File: src/rtl/eo_count_sequencer.sv
// ----------------------------------------------------------------------------
// eo_count_sequencer
//
// Drives an external even/odd counter through a configurable number of
// rounds. A run is CLEAR (one-cycle counter clear), then one or more rounds of
// EVEN_LEN cycles in even mode followed by ODD_LEN cycles in odd mode, then a
// one-cycle FINISH that pulses DONE.
//
// Ports
//   CLK        sole clock, rising edge
//   RST        asynchronous active-high reset
//   START      begin a run (sampled only while idle)
//   ABORT      cancel a running sequence at the next edge (ignored while idle)
//   EVEN_LEN   cycles per even phase (latched at start)
//   ODD_LEN    cycles per odd phase (latched at start)
//   ROUNDS     number of even+odd rounds (latched at start)
//   CNT_OE     counter mode: 0 = even, 1 = odd
//   CNT_CLR    one-cycle counter clear
//   BUSY       high in every state except idle
//   DONE       one-cycle pulse on normal completion
//   PHASE      0 idle/finish, 1 clear, 2 even, 3 odd
//   ROUND_CNT  index of the round in progress
// ----------------------------------------------------------------------------
module eo_count_sequencer #(
  parameter int LEN_W = 4,
  parameter int RND_W = 3
) (
  input  logic             CLK,
  input  logic             RST,
  input  logic             START,
  input  logic             ABORT,
  input  logic [LEN_W-1:0] EVEN_LEN,
  input  logic [LEN_W-1:0] ODD_LEN,
  input  logic [RND_W-1:0] ROUNDS,
  output logic             CNT_OE,
  output logic             CNT_CLR,
  output logic             BUSY,
  output logic             DONE,
  output logic [1:0]       PHASE,
  output logic [RND_W-1:0] ROUND_CNT
);

  typedef enum logic [2:0] {
    S_IDLE,
    S_CLEAR,
    S_EVEN,
    S_ODD,
    S_FINISH
  } state_t;

  state_t           state_reg, state_next;
  logic [LEN_W-1:0] even_len_reg, even_len_next;
  logic [LEN_W-1:0] odd_len_reg, odd_len_next;
  logic [RND_W-1:0] rounds_reg, rounds_next;
  logic [RND_W-1:0] round_cnt_reg, round_cnt_next;
  // Counts 1..len inside a phase; compared before incrementing so it never
  // has to hold more than the phase length itself.
  logic [LEN_W-1:0] phase_cnt_reg, phase_cnt_next;
  logic             round_end;

  logic             cnt_oe_reg, cnt_clr_reg, busy_reg, done_reg;
  logic [1:0]       phase_reg;

  always_comb begin
    state_next     = state_reg;
    even_len_next  = even_len_reg;
    odd_len_next   = odd_len_reg;
    rounds_next    = rounds_reg;
    round_cnt_next = round_cnt_reg;
    phase_cnt_next = phase_cnt_reg;
    round_end      = 1'b0;

    case (state_reg)
      S_IDLE: begin
        if (START) begin
          even_len_next  = EVEN_LEN;
          odd_len_next   = ODD_LEN;
          rounds_next    = ROUNDS;
          round_cnt_next = '0;
          state_next     = S_CLEAR;
        end
      end
      S_CLEAR: begin
        phase_cnt_next = LEN_W'(1);
        if (rounds_reg == '0 || (even_len_reg == '0 && odd_len_reg == '0))
          state_next = S_FINISH;
        else if (even_len_reg != '0)
          state_next = S_EVEN;
        else
          state_next = S_ODD;
      end
      S_EVEN: begin
        if (phase_cnt_reg == even_len_reg) begin
          if (odd_len_reg != '0) begin
            state_next     = S_ODD;
            phase_cnt_next = LEN_W'(1);
          end else begin
            round_end = 1'b1;
          end
        end else begin
          phase_cnt_next = phase_cnt_reg + LEN_W'(1);
        end
      end
      S_ODD: begin
        if (phase_cnt_reg == odd_len_reg)
          round_end = 1'b1;
        else
          phase_cnt_next = phase_cnt_reg + LEN_W'(1);
      end
      S_FINISH: begin
        state_next = S_IDLE;
      end
      default: begin
        state_next = S_IDLE;
      end
    endcase

    // Rounds chain directly into each other: no clear and no idle gap.
    if (round_end) begin
      if (round_cnt_reg == rounds_reg - RND_W'(1)) begin
        state_next = S_FINISH;
      end else begin
        round_cnt_next = round_cnt_reg + RND_W'(1);
        phase_cnt_next = LEN_W'(1);
        state_next     = (even_len_reg != '0) ? S_EVEN : S_ODD;
      end
    end

    // Abort overrides every other transition of a running sequence.
    if (ABORT && state_reg != S_IDLE)
      state_next = S_IDLE;

    if (state_next == S_IDLE)
      round_cnt_next = '0;
  end

  // Outputs are decoded from the next state and registered with it, so each
  // output flop always agrees with the state flop it describes.
  always_ff @(posedge CLK or posedge RST) begin
    if (RST) begin
      state_reg     <= S_IDLE;
      even_len_reg  <= '0;
      odd_len_reg   <= '0;
      rounds_reg    <= '0;
      round_cnt_reg <= '0;
      phase_cnt_reg <= '0;
      cnt_oe_reg    <= 1'b0;
      cnt_clr_reg   <= 1'b0;
      busy_reg      <= 1'b0;
      done_reg      <= 1'b0;
      phase_reg     <= 2'd0;
    end else begin
      state_reg     <= state_next;
      even_len_reg  <= even_len_next;
      odd_len_reg   <= odd_len_next;
      rounds_reg    <= rounds_next;
      round_cnt_reg <= round_cnt_next;
      phase_cnt_reg <= phase_cnt_next;
      cnt_oe_reg    <= (state_next == S_ODD);
      cnt_clr_reg   <= (state_next == S_CLEAR);
      busy_reg      <= (state_next != S_IDLE);
      done_reg      <= (state_next == S_FINISH);
      case (state_next)
        S_CLEAR: phase_reg <= 2'd1;
        S_EVEN:  phase_reg <= 2'd2;
        S_ODD:   phase_reg <= 2'd3;
        default: phase_reg <= 2'd0;
      endcase
    end
  end

  assign CNT_OE    = cnt_oe_reg;
  assign CNT_CLR   = cnt_clr_reg;
  assign BUSY      = busy_reg;
  assign DONE      = done_reg;
  assign PHASE     = phase_reg;
  assign ROUND_CNT = round_cnt_reg;

endmodule

File: config.mk
export PLATFORM = ihp-sg13g2
export DESIGN_NAME = eo_count_sequencer
export DESIGN_NICKNAME = d
export VERILOG_FILES = /design/src/rtl/eo_count_sequencer.sv
export SDC_FILE = /design/constraint.sdc
export NUM_CORES = 1
export LEC_CHECK = 0
export ABC_AREA = 1
export ABC_CLOCK_PERIOD_IN_PS = 1600
export BUFFER_PORTS_ARGS = -buffer_cell sg13g2_buf_1
export CELL_PAD_IN_SITES_DETAIL_PLACEMENT = 0
export CELL_PAD_IN_SITES_GLOBAL_PLACEMENT = 1
export CORE_MARGIN = 22
export CORE_UTILIZATION = 25
export CTS_CLUSTER_SIZE = 4
export DETAILED_ROUTE_END_ITERATION = 16
export PLACE_DENSITY_LB_ADDON = 0.1
export SLEW_MARGIN = 20
export SYNTH_ARGS = -nofsm -noshare
export SYNTH_HDL_FRONTEND = slang
export SYNTH_SLANG_ARGS = --single-unit
export TNS_END_PERCENT = 20
File: constraint.sdc
create_clock -name CLK -period 1.6 [get_ports CLK]
set_input_delay 0.16 -clock CLK [delete_from_list [all_inputs] [get_ports CLK]]
set_output_delay 0.16 -clock CLK [all_outputs]
set_load 0.02 [all_outputs]
Word level (Yosys, flattened, before mapping)

Cells that the tools add are included.

Register bits after elaboration: 27
Latch bits: 0
Memory bits (writable): 0
Memory bits (read-only): 0
Bits of input ports: 15
Memories: 0

Add/subtract/negate cells: 3
Multipliers: 0
Div/mod/pow operators: 0
Order comparisons: 0
Equality and inequality tests: 10
Shifts and indexed selects: 0
Mux-type cells: 25
Bitwise logic cells: 0
Reduce and logical (&&, ||, !) cells: 13

Operators by type and width:

| cell                                                                  | number |
|---|---|
| 3-bit 2-to-1 mux                                                      | 12 |
| 4-bit 2-to-1 mux                                                      | 5 |
| 3-bit by 2-bit equality test with 1-bit output, second input constant | 4 |
| 3-bit one-hot mux with 4 select lines                                 | 1 |
| 4-bit one-hot mux with 3 select lines                                 | 1 |
| 3-bit logical NOT                                                     | 3 |
| 4-bit equality test                                                   | 2 |
| 4-bit logical NOT                                                     | 2 |
| 4-bit nonzero test                                                    | 2 |
| 3-bit by 1-bit equality test with 1-bit output, second input constant | 2 |
| 2-bit one-hot mux with 3 select lines                                 | 1 |
| 3-bit nonzero test                                                    | 2 |
| 4-bit by 1-bit adder with 4-bit output, second input constant         | 1 |
| 1-bit 2-to-1 mux                                                      | 4 |
| 3-bit by 1-bit adder with 3-bit output, second input constant         | 1 |
| 3-bit equality test                                                   | 1 |
| 3-bit equality test, second input constant                            | 1 |
| 3-bit by 1-bit subtractor with 3-bit output, second input constant    | 1 |
| 1-bit logical AND                                                     | 2 |
| 1-bit one-hot mux with 2 select lines                                 | 1 |
| 2-bit AND reduction                                                   | 1 |
| 1-bit logical OR                                                      | 1 |

Logic depth before layout (Yosys ltp)

Gate-level depths: netlist of the first run.

Depth after elaboration: 9
Depth in mapped cells: 11
Gate-level depth less buffers: 11

Least setup slack after synthesis of the first run

Ideal clock, no wire load.

Path kind: reg-to-reg
From: reg phase_cnt_reg[0]
To: reg round_cnt_reg[1], in the netlist ROUND_CNT[1]
Arrival: 0.981 ns
Data required time: 1.480 ns
Setup slack: 0.499 ns
Stages on the path, launching flop included: 11
Path buffers: 0
Period minus slack after synthesis: 1.101 ns
Cell sequence: dfrbpq_1 -> xnor2_1 -> nand2_1 -> nor2_1 -> nand2_2 -> nand2_2 -> nand2b_2 -> nand3_1 -> nand2_2 -> nor2_2 -> nor2_1

Cells in the longest elaborated chain, start to end: 7

RTL lines:

| element                                                                                        | RTL line | text |
|---|---|---|
| start, declared                                                                                | 58       | `logic [LEN_W-1:0] phase_cnt_reg, phase_cnt_next;` |
| start signal, assigned                                                                         | 158      | `phase_cnt_reg <= phase_cnt_next;` |
| 4-bit equality test, on equally long branches                                                  | 93, 105  |  |
| 3-bit 2-to-1 mux, or another cell as far along                                                 | 93       | `if (phase_cnt_reg == even_len_reg) begin` |
| 3-bit one-hot mux with 4 select lines or 1-bit one-hot mux with 2 select lines (tied branches) | 73       | `case (state_reg)` |
| 3-bit 2-to-1 mux                                                                               | 119      | `if (round_end) begin` |
| 3-bit 2-to-1 mux                                                                               | 130      | `if (ABORT && state_reg != S_IDLE)` |
| 3-bit logical NOT                                                                              | 133      | `if (state_next == S_IDLE)` |
| 3-bit 2-to-1 mux *                                                                             | 133      |  |
| named net round_cnt_next[1]                                                                    | 55       | `logic [RND_W-1:0] round_cnt_reg, round_cnt_next;` |
| end signal, assigned                                                                           | 157      | `round_cnt_reg <= round_cnt_next;` |
| end, declared                                                                                  | 55       |  |

The timed path passes the listed nets; every way through them passes the cells marked *.
A chain may end at the register's enable or synchronous reset.

Worst setup path in the final report of the first run

From: reg phase_cnt_reg[0]
To: reg round_cnt_reg[2], in the netlist ROUND_CNT[2]

The elaborated chain is that of the path after synthesis.

==> results_dict.tcl, run 1 <==
set metrics [dict create \
    status "complete, no violations" \
    routed-wl-metal3_um 2020 \
    syn_nets 176 \
    dr.pass1.iters 4 \
    cts_buffers 5 \
    drt_wl_total_um 4610 \
    wl_metal4_um 15 \
    post-route-period-util_pct 80.3 \
    cts_resized 0 \
    power.density_mw_per_mm2 834 \
    layout_common_cells "29 x buf_1, 27 x nand2_1, 24 x dfrbpq_1, 21 x nor2_1, 16 x inv_1" \
    layout-drive-gt1-share_pct 9.33 \
    slew_viol_final 0 \
    crit_type "reg2reg" \
    worst_r2r_path_depth 10 \
    fin_worst_skew_ns 0.00528 \
    die_x_um 143 \
    hpwl_um 3770 \
    place.gp.congestion 0.477 \
    netlist_area_mm2 0.00245 \
    r2r-start "phase_cnt_reg[0]" \
    io_pins 24 \
    drtAntennaViolNets 0 \
    ctsRootBufferMaster "buf_4" \
    routed_via_density 5.56 \
    core_area_mm2 0.00972 \
    min_period_ns 1.28 \
    worstPathRequired_ns 1.68 \
    taps 0 \
    clock_latency_ns 0.19 \
    postCtsHoldBufs 0 \
    start_kind "flop" \
    fillers 688 \
    h-tree-depth 2 \
    rsz0062_at_grt "no" \
    vdd_drop_max_v 0.00272 \
    min_path_type "in2reg" \
    hold_violations 0 \
    leakage_nw 442 \
    wl_per_cell_um 23.9 \
    n_antenna_cell 0 \
    grt_usage_pct 3.38 \
    syn_inst 161 \
    final_net_count 210 \
    drv_fanout 0 \
    numClockSinks 24 \
    worst_pin_slew_ns 0.235 \
    final_common_cell "buf_1" \
    finalPower_mw 2.27 \
    syn_area_per_cell_um2 15.2 \
    rrSetupSlack_ns 0.32 \
    grt_pass1_wl_um 7320 \
    maxCapViolations 0 \
    start_util_pct 25.2 \
    die_area_mm2 0.0205 \
    crit_arrival_ns 1.37 \
    grt_max_degree 9 \
    num_rows 26 \
    drt_first_iter_violations 39 \
    end_kind "flop" \
    synth_cell_types 24 \
    setup_viol 0 \
    cts_tree "built" \
    synth_warnings 1 \
    fmax_ghz 0.778 \
    drcViolationCount 0 \
    fin_setup_tns_ns 0 \
    post-cts-setup-buffer-count 0 \
    port_buffers 23 \
    area_delta_synth_final_pct 10.9 \
    r2r_end "ROUND_CNT[2]" \
    clockBufferDepth 2 \
    grt_overflow 0 \
    wl_metal2_um 2570 \
    antenna_found_initial 0 \
    crit_path_end "ROUND_CNT[2]" \
    critPathMaxFanout 6 \
    maxSlewHeadroom_pct 90.6 \
    first_global_vias 1189 \
    num_vias 1074 \
    crit_start "phase_cnt_reg[0]" \
    die_y_um 143 \
    path_clk_slew_ns 0.05 \
    yosys_register_bits 24 \
    ys_seq_area_share_pct 48.0 \
]
critical path, stage by stage (launching register included):
cell and delay [ns]:
dfrbpq_1 0.26, xnor2_1 0.12, nand2_1 0.07, nor2_1 0.18
nand2_2 0.11, nand2_2 0.08, nand2b_2 0.07, nand3_1 0.08
nand2_2 0.07, nor2_2 0.09, nor2_1 0.05
logic make-up (layout without fill, tap and decap cells):
family                 Yosys count  count (layout)  share of synthesized area, %
AO/OA/AOI/OAI                   17              17                          6.88
flip-flops                      24              24                          48.0
AND/OR/NAND/NOR                 82              82                          28.1
multiplexers                     9               9                          6.66
buffers and inverters           19              51                          4.52
XOR/XNOR                        10              10                          5.92
how the worst min path moves through the flow:
stage                        from       endpoint  slack [ns]  cells after the start
floorplan               ROUNDS[0]  rounds_reg[0]        0.26                      2
global placement    rounds_reg[2]  rounds_reg[2]        0.31                      2
detailed placement  rounds_reg[2]  rounds_reg[2]        0.32                      2
CTS                     ROUNDS[2]  rounds_reg[2]        0.11                      3
global route            ROUNDS[2]  rounds_reg[2]        0.11                      3
finish                  ROUNDS[2]  rounds_reg[2]        0.12                      3
synth_stat cells:
| cell | n | area share [%] |
|---|---|---|
| dfrbpq_1 | 24 | 48 |
| o21ai_1 | 8 | 3.0 |
| nor2b_2 | 1 | 0.52 |
| mux2_1 | 9 | 6.7 |
| a22oi_1 | 1 | 0.44 |
| nor2_2 | 2 | 0.89 |
| nor3_1 | 3 | 1.1 |
| nand2_2 | 7 | 3.1 |
| nand3_1 | 9 | 3.3 |
| xnor2_1 | 10 | 5.9 |
| nand2b_1 | 4 | 1.5 |
| nand2_1 | 27 | 8.0 |
| inv_2 | 1 | 0.30 |
| nor2_1 | 21 | 6.2 |
| a21oi_1 | 5 | 1.9 |
| nand2b_2 | 1 | 0.59 |
| nor2b_1 | 5 | 1.9 |
| nand3b_1 | 1 | 0.52 |
| a21oi_2 | 1 | 0.59 |
| buf_1 | 1 | 0.30 |
| buf_2 | 1 | 0.37 |
| nand4_1 | 1 | 0.44 |
| a21o_1 | 2 | 1.0 |
| inv_1 | 16 | 3.6 |
where the power goes:
part           internal (mW)  switching (mW)
registers               1.12           0.133
logic                  0.353           0.408
clock network          0.116           0.134
total                   1.59           0.675
per-stage QoR:
step / instances / utilization [%] / worst slack [ns] / area (µm²) / hold slack [ns]
5_1_grt: 193 / 28.0 / 0.171 / 2720 / 0.110
3_5_place_dp: 188 / 27.2 / 0.293 / 2650 / 0.316
3_3_place_gp: 188 / 27.2 / 0.297 / 2650 / 0.314
2_1_floorplan: 161 / - / 0.499 / 2450 / 0.259
4_1_cts: 193 / 28.0 / 0.286 / 2720 / 0.114
6_report: 193 / 28.0 / 0.315 / 2720 / 0.122
routing by layer:
| layer | vias to the layer above | global-route usage, % | part of all wire [%] |
|---|---|---|---|
| Metal1 | 599 | - | - |
| Metal2 | 473 | 8.18 | 56 |
| Metal3 | 2 | 5.64 | 44 |
| Metal4 | 0 | 0 | 0.33 |
| Metal5 | - | 0 | 0 |
area by class of cell:
type / instances / area [µm²] / area share (%)
Sequential cell: 24 / 1180 / 43.3
Multi-Input combinational cell: 118 / 1160 / 42.9
Timing Repair Buffer: 29 / 210 / 7.74
Inverter: 17 / 94.3 / 3.47
Clock buffer: 5 / 72.6 / 2.67
No activity file was read; power rests on OpenSTA's default activity.
==> run 2: changes to the inputs <==
Settings changed: ABC_AREA 1 to 0, ABC_CLOCK_PERIOD_IN_PS 1600 to 1100.
Clock period 1.6 ns to 1.1 ns, I/O delays scaled along.
==> results_dict.tcl, run 2 <==
set metrics [dict create \
    grt_max_degree 9 \
    place_area_mm2 0.00290 \
    fin_ws_ns -0.0485 \
    p_clk_share_pct 11.4 \
    crit_start "odd_len_reg[0]" \
    cp.depth 7 \
    yosysMostFrequentCell "dfrbpq_1" \
    dp.cells 197 \
    switching_power_mw 1.03 \
    h-tree-depth 2 \
    grt_overflow 0 \
    rsz0062_at_grt "yes" \
    wl_metal4_um 64 \
    syn_nets 156 \
    place.gp.congestion 0.501 \
    num_vias 1197 \
    multi_input_area_mm2 0.00117 \
    worst_r2r_path_depth 7 \
    layout_common_cells "54 x buf_1, 13 x dfrbpq_1, 13 x mux2_1, 11 x dfrbpq_2, 11 x a21oi_1" \
    synth_commonest_cells "24 x dfrbpq_1, 13 x mux2_1, 11 x a21oi_1" \
    synth_cell_types 29 \
    drt_first_iter_violations 38 \
    start_kind "flop" \
    final_util_pct 31.0 \
    end_kind "flop" \
    final_net_count 220 \
    drtAntennaViolNets 0 \
    fin_worst_skew_ns 0.00180 \
    hold_violations 0 \
    cpMaxStageDelayCell "dfrbpq_2" \
    status "complete, but fails checks" \
    yosys_register_bits 24 \
    power.density_mw_per_mm2 1180 \
    taps 0 \
    leakage_nw 428 \
    synth_warnings 1 \
    hpwl_um 4060 \
    crit_path_end "ROUND_CNT[1]" \
    layout-drive-gt1-share_pct 16.5 \
    swShare_pct 29.0 \
    r2r_end "ROUND_CNT[1]" \
    numClockSinks 24 \
    seqPwrFrac_pct 51.3 \
    crit_type "reg2reg" \
    cts_tree "built" \
    netlist.area_leader.share_pct 47.9 \
    worst_pin_slew_ns 0.250 \
    whs_ns 0.0402 \
    violations "setup timing" \
    synthFlopType "dfrbpq_1" \
    path_clk_slew_ns 0.05 \
    maxCapViolations 0 \
    slew_viol_final 0 \
    worstPathRequired_ns 1.17 \
    netlist_area_mm2 0.00246 \
    max_stage_delay_ns 0.20 \
    syn_area_per_cell_um2 17.4 \
    wl_metal2_um 2390 \
    rrSetupSlack_ns -0.05 \
    syn_inst 141 \
    area_delta_synth_final_pct 22.8 \
    crit_family "simple AND/OR/NAND/NOR gates" \
    wl_per_cell_um 24.3 \
    maxSlewHeadroom_pct 90.0 \
    first_global_vias 1242 \
    fillers 664 \
    critPathMaxFanout 8 \
    fin_cells 206 \
    ctsRootBufferMaster "buf_4" \
    min_path_type "in2reg" \
    die_y_um 143 \
    grt_pass1_wl_um 7920 \
    routed_via_density 5.81 \
    dr.pass1.iters 4 \
    setup_viol 8 \
    antenna_found_initial 0 \
    port_buffers 23 \
    cts_buffers 5 \
    drcViolationCount 0 \
    die_area_mm2 0.0205 \
    clock_latency_ns 0.19 \
    cell_internal_pwr_mw 2.53 \
    vdd_drop_max_v 0.00956 \
    min_period_ns 1.15 \
    drv_fanout 0 \
    cp.buffers_inverters 1 \
    register_area_mm2 0.00120 \
    drt_wl_total_um 5000 \
    r2r-start "odd_len_reg[0]" \
    yosysTopAreaCell "dfrbpq_1" \
    clockBufferDepth 2 \
    core_area_mm2 0.00972 \
    synth.area.top_cells "dfrbpq_1 48%, mux2_1 9.6%, a21oi_1 4.1%" \
    postCtsHoldBufs 0 \
    finalPower_mw 3.56 \
    fmax_ghz 0.871 \
    start_util_pct 25.3 \
    path_cells "xor2_1 > nor4_2 > a22oi_1 > buf_8 > nor3_2 > mux2_1 > nor2_1" \
    io_pins 24 \
    final_cell_area_mm2 0.00302 \
    routed-wl-metal3_um 2550 \
    n_antenna_cell 0 \
    die_x_um 143 \
    grt_usage_pct 3.58 \
    final_common_cell "buf_1" \
    post-route-period-util_pct 104 \
    num_rows 26 \
    crit_arrival_ns 1.22 \
    ys_seq_area_share_pct 47.9 \
    comb_power_share_pct 37.3 \
]
==> run 2: cell count changes in the layout (fill, tap and decap cells not counted), moves of 11 or more <==
cell      previous run  this run
dfrbpq_1            24        13
nand2_1             27         8
dfrbpq_2             0        11
nor2_1              21         9
buf_1               29        54
==> run 2: power by group through the flow <==
stage | sequential [mW] | clock (mW) | combinational, mW
2_1_floorplan | 1.85 | 0 | 0.837
3_3_place_gp | 1.83 | 0 | 1.30
3_5_place_dp | 1.83 | 0 | 1.32
4_1_cts | 1.82 | 0.427 | 1.33
5_1_grt | 1.86 | 0.461 | 1.46
6_report | 1.82 | 0.407 | 1.33
==> run 2: worst min-delay path by stage <==
stage                     start  endpoint  cells after the start
final                     ABORT      DONE                      2
after global routing      ABORT      DONE                      2
after CTS                 ABORT      DONE                      2
after detailed placement  ABORT      DONE                      2
after global placement    ABORT      DONE                      2
after floorplan           ABORT      DONE                      1
==> run 2: final cells by class <==
class,count,area share [%]
flip-flops and latches,24,39.6
multi-input cells,103,38.8
repair buffers,61,16.6
clock buffers,8,3.13
inverters,10,1.80
==> run 2: per-layer routing <==
metal,up-vias,global-route usage [%],share of wire (%)
Metal1,642,-,-
Metal2,537,7.97,48
Metal4,0,0,1.3
Metal3,18,6.50,51
Metal5,-,0,0
==> run 2: worst reg2reg max path: stages, from the launching register on <==
cell and delay [ns]:
dfrbpq_2 0.20, xor2_1 0.11, nor4_2 0.17, a22oi_1 0.13, buf_8 0.11, nor3_2 0.08, mux2_1 0.18, nor2_1 0.05
==> run 2: kinds of logic (layout without fill, tap and decap cells) <==
family | after synthesis | count (layout) | synth area share (%)
buffers and inverters | 14 | 79 | 5.32
AO/OA/AOI/OAI | 26 | 26 | 10.3
XOR/XNOR | 9 | 9 | 5.32
multiplexers | 13 | 13 | 9.60
flip-flops | 24 | 24 | 47.9
AND/OR/NAND/NOR | 55 | 55 | 21.6
==> run 2: stage by stage <==
stage | setup TNS (ns) | setup slack (ns)
3_3_place_gp | -0.488 | -0.0871
6_report | -0.162 | -0.0485
5_1_grt | -1.06 | -0.133
2_1_floorplan | -0.0151 | -0.00772
4_1_cts | -0.372 | -0.0754
3_5_place_dp | -0.526 | -0.0892
==> run 2: what timing repair did <==
| item | 4_1_cts | 5_1_grt |
|---|---|---|
| gates resized for setup | 5 | 3 |
| endpoints found under the setup margin | 10 | 13 |
| pin swaps | 9 | 4 |
| setup buffers | 0 | 1 |
